### src/rtl/multicycle_main_control.sv
// Multicycle MIPS main control FSM: sequences fetch/decode/execute/memory/writeback and drives datapath controls.
// 3-5 cycles per instruction; stalls in FETCH/MEMRD/MEMWR until mem_ready; unsupported opcodes trap until reset.
module multicycle_main_control #(
  parameter logic [5:0] OPC_RTYPE = 6'b000000,
  parameter logic [5:0] OPC_LW    = 6'b100011,
  parameter logic [5:0] OPC_SW    = 6'b101011,
  parameter logic [5:0] OPC_BEQ   = 6'b000100,
  parameter logic [5:0] OPC_ADDI  = 6'b001000,
  parameter logic [5:0] OPC_J     = 6'b000010
) (
  input  logic       clk,
  input  logic       reset,
  input  logic [5:0] opcode,
  input  logic       zero,
  input  logic       mem_ready,
  output logic       pc_en,
  output logic       i_or_d,
  output logic       mem_read,
  output logic       mem_write,
  output logic       ir_write,
  output logic       mem_to_reg,
  output logic       reg_dst,
  output logic       reg_write,
  output logic       alu_src_a,
  output logic [1:0] alu_src_b,
  output logic [1:0] alu_op,
  output logic [1:0] pc_source,
  output logic       instr_done,
  output logic       illegal_op,
  output logic [3:0] state_dbg
);

  typedef enum logic [3:0] {
    S_RESET  = 4'd0,
    S_FETCH  = 4'd1,
    S_DECODE = 4'd2,
    S_MEMADR = 4'd3,
    S_MEMRD  = 4'd4,
    S_MEMWB  = 4'd5,
    S_MEMWR  = 4'd6,
    S_EXEC   = 4'd7,
    S_ALUWB  = 4'd8,
    S_BRANCH = 4'd9,
    S_ADDIEX = 4'd10,
    S_ADDIWB = 4'd11,
    S_JUMP   = 4'd12,
    S_TRAP   = 4'd13
  } state_t;

  state_t state;
  logic   pc_write;
  logic   pc_write_cond;

  always_ff @(posedge clk) begin
    if (reset) begin
      state <= S_RESET;
    end else begin
      case (state)
        S_RESET:  state <= S_FETCH;
        S_FETCH:  if (mem_ready) state <= S_DECODE;
        S_DECODE: begin
          case (opcode)
            OPC_LW, OPC_SW: state <= S_MEMADR;
            OPC_RTYPE:      state <= S_EXEC;
            OPC_BEQ:        state <= S_BRANCH;
            OPC_ADDI:       state <= S_ADDIEX;
            OPC_J:          state <= S_JUMP;
            default:        state <= S_TRAP;
          endcase
        end
        // IR still holds the LW/SW opcode, so it picks the access direction
        S_MEMADR: state <= (opcode == OPC_SW) ? S_MEMWR : S_MEMRD;
        S_MEMRD:  if (mem_ready) state <= S_MEMWB;
        S_MEMWB:  state <= S_FETCH;
        S_MEMWR:  if (mem_ready) state <= S_FETCH;
        S_EXEC:   state <= S_ALUWB;
        S_ALUWB:  state <= S_FETCH;
        S_BRANCH: state <= S_FETCH;
        S_ADDIEX: state <= S_ADDIWB;
        S_ADDIWB: state <= S_FETCH;
        S_JUMP:   state <= S_FETCH;
        S_TRAP:   state <= S_TRAP;
        default:  state <= S_TRAP;
      endcase
    end
  end

  always_comb begin
    pc_write      = 1'b0;
    pc_write_cond = 1'b0;
    i_or_d        = 1'b0;
    mem_read      = 1'b0;
    mem_write     = 1'b0;
    ir_write      = 1'b0;
    mem_to_reg    = 1'b0;
    reg_dst       = 1'b0;
    reg_write     = 1'b0;
    alu_src_a     = 1'b0;
    alu_src_b     = 2'b00;
    alu_op        = 2'b00;
    pc_source     = 2'b00;
    instr_done    = 1'b0;
    illegal_op    = 1'b0;
    case (state)
      S_FETCH: begin
        mem_read  = 1'b1;
        alu_src_b = 2'b01;
        ir_write  = mem_ready;
        pc_write  = mem_ready;
      end
      S_DECODE: alu_src_b = 2'b11;
      S_MEMADR, S_ADDIEX: begin
        alu_src_a = 1'b1;
        alu_src_b = 2'b10;
      end
      S_MEMRD: begin
        i_or_d   = 1'b1;
        mem_read = 1'b1;
      end
      S_MEMWB: begin
        reg_write  = 1'b1;
        mem_to_reg = 1'b1;
        instr_done = 1'b1;
      end
      S_MEMWR: begin
        i_or_d     = 1'b1;
        mem_write  = 1'b1;
        instr_done = mem_ready;
      end
      S_EXEC: begin
        alu_src_a = 1'b1;
        alu_op    = 2'b10;
      end
      S_ALUWB: begin
        reg_write  = 1'b1;
        reg_dst    = 1'b1;
        instr_done = 1'b1;
      end
      S_BRANCH: begin
        alu_src_a     = 1'b1;
        alu_op        = 2'b01;
        pc_write_cond = 1'b1;
        pc_source     = 2'b01;
        instr_done    = 1'b1;
      end
      S_ADDIWB: begin
        reg_write  = 1'b1;
        instr_done = 1'b1;
      end
      S_JUMP: begin
        pc_write   = 1'b1;
        pc_source  = 2'b10;
        instr_done = 1'b1;
      end
      S_TRAP: illegal_op = 1'b1;
      default: ;
    endcase
  end

  assign pc_en     = pc_write | (pc_write_cond & zero);
  assign state_dbg = state;

endmodule

### config.mk
export PLATFORM = asap7
export DESIGN_NAME = multicycle_main_control
export DESIGN_NICKNAME = d
export VERILOG_FILES = /design/src/rtl/multicycle_main_control.sv
export SDC_FILE = /design/constraint.sdc
export NUM_CORES = 1
export LEC_CHECK = 0
export BUFFER_PORTS_ARGS = -buffer_cell BUFx2_ASAP7_75t_R
export CORE_UTILIZATION = 53
export CORNER = TC
export CTS_BUF_LIST = BUFx8_ASAP7_75t_R
export CTS_CLUSTER_DIAMETER = 25
export DETAILED_ROUTE_END_ITERATION = 8
export PLACE_DENSITY = 0.87
export SYNTH_ARGS = -nofsm -noshare
export SYNTH_HDL_FRONTEND = slang
export SYNTH_SLANG_ARGS = --single-unit
### constraint.sdc
# times in ps, capacitances in fF
create_clock -name clk -period 440 [get_ports clk]
set_input_delay 88 -clock clk [delete_from_list [all_inputs] [get_ports clk]]
set_output_delay 88 -clock clk [all_outputs]
set_load 1 [all_outputs]
==> results.toml, run 1 <==
[clock_tree]
cts.sinks = 4
postCtsSetupBuffers = 0
cts.path.max_buffers = 2
cts_resized = 0
cts_tree = "done"
clock_latency_ps = 40
cts-root-buf = "BUFx8"
clk_pin_slew_ps = 9
cts-buffers-inserted = 3
cts.htree.levels = 1
ctsHoldBuffers = 0

[floorplan]
die_width_um = 6.08
core_area_sq_um = 15.3
ios = 31
die-area_sq_um = 37.0
start_util_pct = 57.7
die_h_um = 6.08
num_rows = 14

[timing]
worst_pin_slew_ps = 108
finalCritPeriodShare_pct = 84.5
tns_ps = 0
finalMaxSlewViolations = 0
post-route-min-period_ps = 372
setup_slack_ps = 68.3
finalSetupViolCount = 0
whs_ps = 59.8
hold_viol = 0
max_slew_margin_pct = 66.1
fmax_ghz = 2.69
skew_ps = 0.546
rsz0062_at_grt = "no"

[routing]
wl_m3_um = 112
avgViaCountPerCell = 6.39
wire_per_inst_um = 1.51
drt-initial-drc-count = 10
ant_nets = 0
routed_wirelength_um = 215
vias = 907
dr.pass1.iters = 3
drc_errors = 0
m4_wirelength_um = 23
m2_length_um = 67

[hold_path]
hold_path_class = "primary input to flop"

[power_and_ir_drop]
power_uw = 152
p_sw_uw = 58.4
power_leakage_nw = 11.7
p_per_area_nw_per_um2 = 12700
p_sw_share_pct = 38.5
comb_power_share_pct = 63.4
internal-power_uw = 93.3
peakVddDrop_v = 0.00391
clkPwrFrac_pct = 18.4
p_seq_share_pct = 18.1

[finish]
diodes = 0
areaGrowthSynthToFinish_pct = 35.2
fin_cells = 142
fin_area_sq_um = 11.9
layout.nets = 126
largest_register_ffs = 4
n_fill_cell = 91
drive_above_1_share_pct = 56.1
finalCoreUtilization_pct = 78.0

[worst_setup_path]
path_cells = "INVx2, AND2x2, AO21x1, AOI21x1, NOR2x1, BUFx2"
setup.worst_path.class = "flop to output port"
max_stage_delay_ps = 95
worst_path_max_delay_cell = "DFFHQNx1"
required_ps = 352
worstSetupEndpointType = "output port"
cp.arrival_ps = 284
path_max_fanout = 15
start_kind = "flop"

[yosys]
yosysSeqAreaShare_pct = 13.2
netlist.area_leader.share_pct = 13.2
synth_nets = 95
synth_area_leader_cell = "DFFHQNx1"
synthCells = 85
syn-cell-area_sq_um = 8.84
syn_area_per_cell_sq_um = 0.104
synth_cell_types = 25
ys_seq_elements = 4
synthTopCellsByArea = "DFFHQNx1, AND3x1, OA21x2, OA211x2, AND2x2"
yosys_warnings = 1

[placed_design]
dp_cells = 139
dp_hpwl_um = 175
post-place-ws_ps = 113
placed_area_sq_um = 11.4
routabilityCongestion = 0.548
io_buffers = 30

[run_status]
status = "finished, final reports clean"

[run]
maxCapViolations = 0

[global_route]
grt_pass1_wl_um = 356
grt_max_degree = 16
grt_overflow = 0
grt_usage_pct = 7.41
grt_pass1_vias = 860
==> worst paths after layout <==
kind              depth (start not counted)                         to  slack [ps]                       from
setup / recovery                          6                 instr_done          68  state_dbg[0]$_SDFFE_PP0P_
hold / removal                            2  state_dbg[1]$_SDFFE_PP0P_          60                      reset
setup reg to reg                          5  state_dbg[0]$_SDFFE_PP0P_         178  state_dbg[2]$_SDFFE_PP0P_
hold reg to reg                           2  state_dbg[1]$_SDFFE_PP0P_         102  state_dbg[1]$_SDFFE_PP0P_
==> metal layers <==
layer	part of all wire [%]	GRT usage (%)	up-vias
M1	-	-	371
M2	31	15.4	454
M3	52	15.2	62
M4	11	2.13	20
M5	5.1	3.28	0
M6	0	0	0
M7	0	0	-
==> worst max-delay path, delay by kind of cell (launching register included) <==
family	cells	cell delay [ps]
buf+inv	2	57
simple gates	2	52
flops	1	95
compound gates	2	39
==> synth_stat cells (all sizes together) <==
master and count:
OR5 4, OAI21 1, DFFHQN 4, INV 9
XNOR2 1, OA211 7, OA21 9, OR4 3
NAND3 1, OR2 2, AOI21 1, NAND2 1
NOR2 2, OR3 6, AO21 6, AOI211 1
AND3 11, AND2 7, BUF 6, AND4 3
==> power groups by stage <==
stage                     Clock [mW]  Combinational [mW]  Sequential, mW
final                         0.0279              0.0962          0.0275
after global placement             0              0.0950          0.0273
after floorplan                    0              0.0797          0.0227
after global routing          0.0285               0.100          0.0280
after detailed placement           0              0.0959          0.0277
after CTS                     0.0279              0.0962          0.0274
==> layout make-up <==
class	instances	area [sq um]	area share [%]
Sequential cell	4	1.17	9.77
Multi-Input combinational cell	66	6.63	55.6
Clock buffer	3	0.525	4.40
Tap cell	28	0.816	6.84
Timing Repair Buffer	32	2.36	19.8
Inverter	9	0.437	3.66
==> placed cells by master, fill, tap and decap left out, drive strengths merged, types with 4 or more instances in the layout <==
master / synthesis / routed
BUF: 6 / 35
AND3: 11 / 11
OA21: 9 / 9
INV: 9 / 9
AND2: 7 / 7
OA211: 7 / 7
OR3: 6 / 6
AO21: 6 / 6
OR5: 4 / 4
DFFHQN: 4 / 4
==> logic make-up (layout without fill, tap and decap cells) <==
family	count (synthesis)	after routing	share of synthesized area, %
DFF	4	4	13.2
AOI/OAI and AO/OA	25	25	30.2
xor gates and xnor gates	1	1	1.98
and+or+nand+nor	40	40	42.9
buffers and inverters	15	44	11.7
Note: power is estimated with default switching activity, not from simulation.
==> inputs of run 2 (changes only) <==
--- a/config.mk
+++ b/config.mk
@@ -5,13 +5,14 @@
 export SDC_FILE = /design/constraint.sdc
 export NUM_CORES = 1
 export LEC_CHECK = 0
+export ABC_AREA = 1
 export BUFFER_PORTS_ARGS = -buffer_cell BUFx2_ASAP7_75t_R
-export CORE_UTILIZATION = 53
+export CORE_UTILIZATION = 52
 export CORNER = TC
 export CTS_BUF_LIST = BUFx8_ASAP7_75t_R
 export CTS_CLUSTER_DIAMETER = 25
 export DETAILED_ROUTE_END_ITERATION = 8
-export PLACE_DENSITY = 0.87
+export PLACE_DENSITY = 0.82
 export SYNTH_ARGS = -nofsm -noshare
 export SYNTH_HDL_FRONTEND = slang
 export SYNTH_SLANG_ARGS = --single-unit
==> constraint.sdc (replaced) <==
# times in ps, capacitances in fF
create_clock -name clk -period 350 [get_ports clk]
set_input_delay 70 -clock clk [delete_from_list [all_inputs] [get_ports clk]]
set_output_delay 70 -clock clk [all_outputs]
set_load 1 [all_outputs]
==> results.toml, run 2 <==
[power_and_ir_drop]
peakVddDrop_v = 0.00846
p_per_area_nw_per_um2 = 16700
p_sw_share_pct = 48.3
p_sw_uw = 111
comb_power_share_pct = 66.0
power_leakage_nw = 12.5
internal-power_uw = 118
p_seq_share_pct = 18.9
clkPwrFrac_pct = 15.1

[yosys]
synth_ff_type = "DFFHQNx1"
synthCells = 103
synthTopCellsByArea = "NAND2x1, NOR2x1, DFFHQNx1, AOI21x1, OAI21x1"
synth_cell_types = 26
synth_area_leader_cell = "NAND2x1"
yosys_warnings = 1
syn_area_per_cell_sq_um = 0.105
syn-cell-area_sq_um = 10.8
yosysSeqAreaShare_pct = 10.8
netlist.area_leader.share_pct = 17.0
synth.most_common_cell = "NAND2x1"
synth_nets = 113
synthArstFlopShare_pct = 0
synth_top_cells_by_count = "NAND2x1, INVx1, NOR2x1, AOI21x1, OAI21x1"
ys_seq_elements = 4

[placed_design]
post-place-ws_ps = 48.7
io_buffers = 30
dp_hpwl_um = 182
routabilityCongestion = 0.466

[worst_setup_path]
setup.worst_path.class = "flop to output port"
cp.arrival_ps = 268
worstSetupEndpointType = "output port"
path_max_fanout = 6
start_kind = "flop"
required_ps = 280

[finish]
largest_register_ffs = 4
diodes = 0
drive_above_1_share_pct = 37.9
final_common_cell = "BUFx2"
areaGrowthSynthToFinish_pct = 26.4
layout_common_cells = "BUFx2, NAND2x1, INVx1"
layout.nets = 144

[routing]
avgViaCountPerCell = 5.31
dr.pass1.iters = 2
drt-initial-drc-count = 31
vias = 871
drc_errors = 0
routed_wirelength_um = 190
wire_per_inst_um = 1.16
ant_nets = 0

[clock_tree]
cts.path.max_buffers = 2
cts.sinks = 4
postCtsSetupBuffers = 0
cts-root-buf = "BUFx8"
cts-buffers-inserted = 3
cts_tree = "done"
clk_pin_slew_ps = 9
cts.htree.levels = 1
clock_latency_ps = 40

[global_route]
grt_usage_pct = 6.31
grt_overflow = 0
grt_pass1_vias = 858
grt_max_degree = 8
grt_pass1_wl_um = 359

[timing]
post-route-min-period_ps = 338
finalCritPeriodShare_pct = 96.6
worst_pin_slew_ps = 89.2
hold_viol = 0
finalSetupViolCount = 0
fmax_ghz = 2.96
tns_ps = 0
rsz0062_at_grt = "no"
max_slew_margin_pct = 72.1
setup_slack_ps = 12.0
finalMaxSlewViolations = 0
skew_ps = 0.479

[run]
maxCapViolations = 0

[floorplan]
num_rows = 16
start_util_pct = 55.3
die-area_sq_um = 43.1
die_h_um = 6.56
ios = 31
core_area_sq_um = 19.6
die_width_um = 6.56

[hold_path]
hold_path_class = "primary input to flop"

[run_status]
status = "finished, final reports clean"
-- run 2: cell families after synthesis --
logic type | Yosys count | synth area share, %
AOI/OAI and AO/OA | 21 | 23.7
buffers and inverters | 25 | 17.8
DFF | 4 | 10.8
and+or+nand+nor | 53 | 47.8
-- run 2: routing by layer --
| layer | global-route usage (%) | routed length, um | vias to the layer above |
|---|---|---|---|
| M2 | 12.5 | 64 | 439 |
| M3 | 13.7 | 100 | 42 |
| M5 | 1.72 | 7 | 0 |
| M4 | 2.67 | 17 | 15 |
| M1 | - | - | 375 |
| M7 | 0 | 0 | - |
| M6 | 0 | 0 | 0 |
-- run 2: worst max-delay path, cell delays in order (launching register included) --
cell and delay, ps:
DFFHQNx1 82, NOR2x1 36, INVx1 27, NOR2x1 22, OR4x1 39, BUFx2 21
-- run 2: final cells by class --
| type | instances | area [sq um] |
|---|---|---|
| Fill cell | 122 | 5.90 |
| Multi-Input combinational cell | 74 | 7.74 |
| Timing Repair Buffer | 30 | 2.19 |
| Tap cell | 32 | 0.933 |
| Inverter | 21 | 1.12 |
| Sequential cell | 4 | 1.18 |
| Clock buffer | 3 | 0.525 |
-- run 2: power groups by stage --
stage	logic [mW]	registers, mW	clock network (mW)
2_1_floorplan	0.146	0.0320	0
3_3_place_gp	0.152	0.0428	0
3_5_place_dp	0.153	0.0433	0
4_1_cts	0.153	0.0429	0.0348
5_1_grt	0.161	0.0444	0.0357
6_report	0.151	0.0432	0.0345
-- run 2: timing repair --
item	in CTS	in global routing
hold buffers	0	0
endpoints found under the setup margin	0	1
resized for setup	0	1
-- run 2: path summary, 6_finish.rpt --
kind | startpoint | end | cells after the start | slack, ps
max reg2reg | state_dbg[0]$_SDFFE_PP0P_ | state_dbg[1]$_SDFFE_PP0P_ | 6 | 102
min | reset | state_dbg[3]$_SDFFE_PP0P_ | 2 | 41
min reg2reg | state_dbg[2]$_SDFFE_PP0P_ | state_dbg[2]$_SDFFE_PP0P_ | 3 | 92
max | state_dbg[3]$_SDFFE_PP0P_ | alu_src_a | 5 | 12
-- run 2: per-stage QoR --
stage / hold WS, ps / util (%) / instances / instance area, sq um / power, mW
6_report: 41.1 / 69.9 / 164 / 13.7 / 0.229
3_3_place_gp: 83.7 / 67.1 / 161 / 13.2 / 0.195
2_1_floorplan: 64.7 / - / 103 / 10.8 / 0.178
3_5_place_dp: 84.0 / 67.1 / 161 / 13.2 / 0.196
5_1_grt: 42.4 / 69.9 / 164 / 13.7 / 0.241
4_1_cts: 41.4 / 69.8 / 164 / 13.7 / 0.231
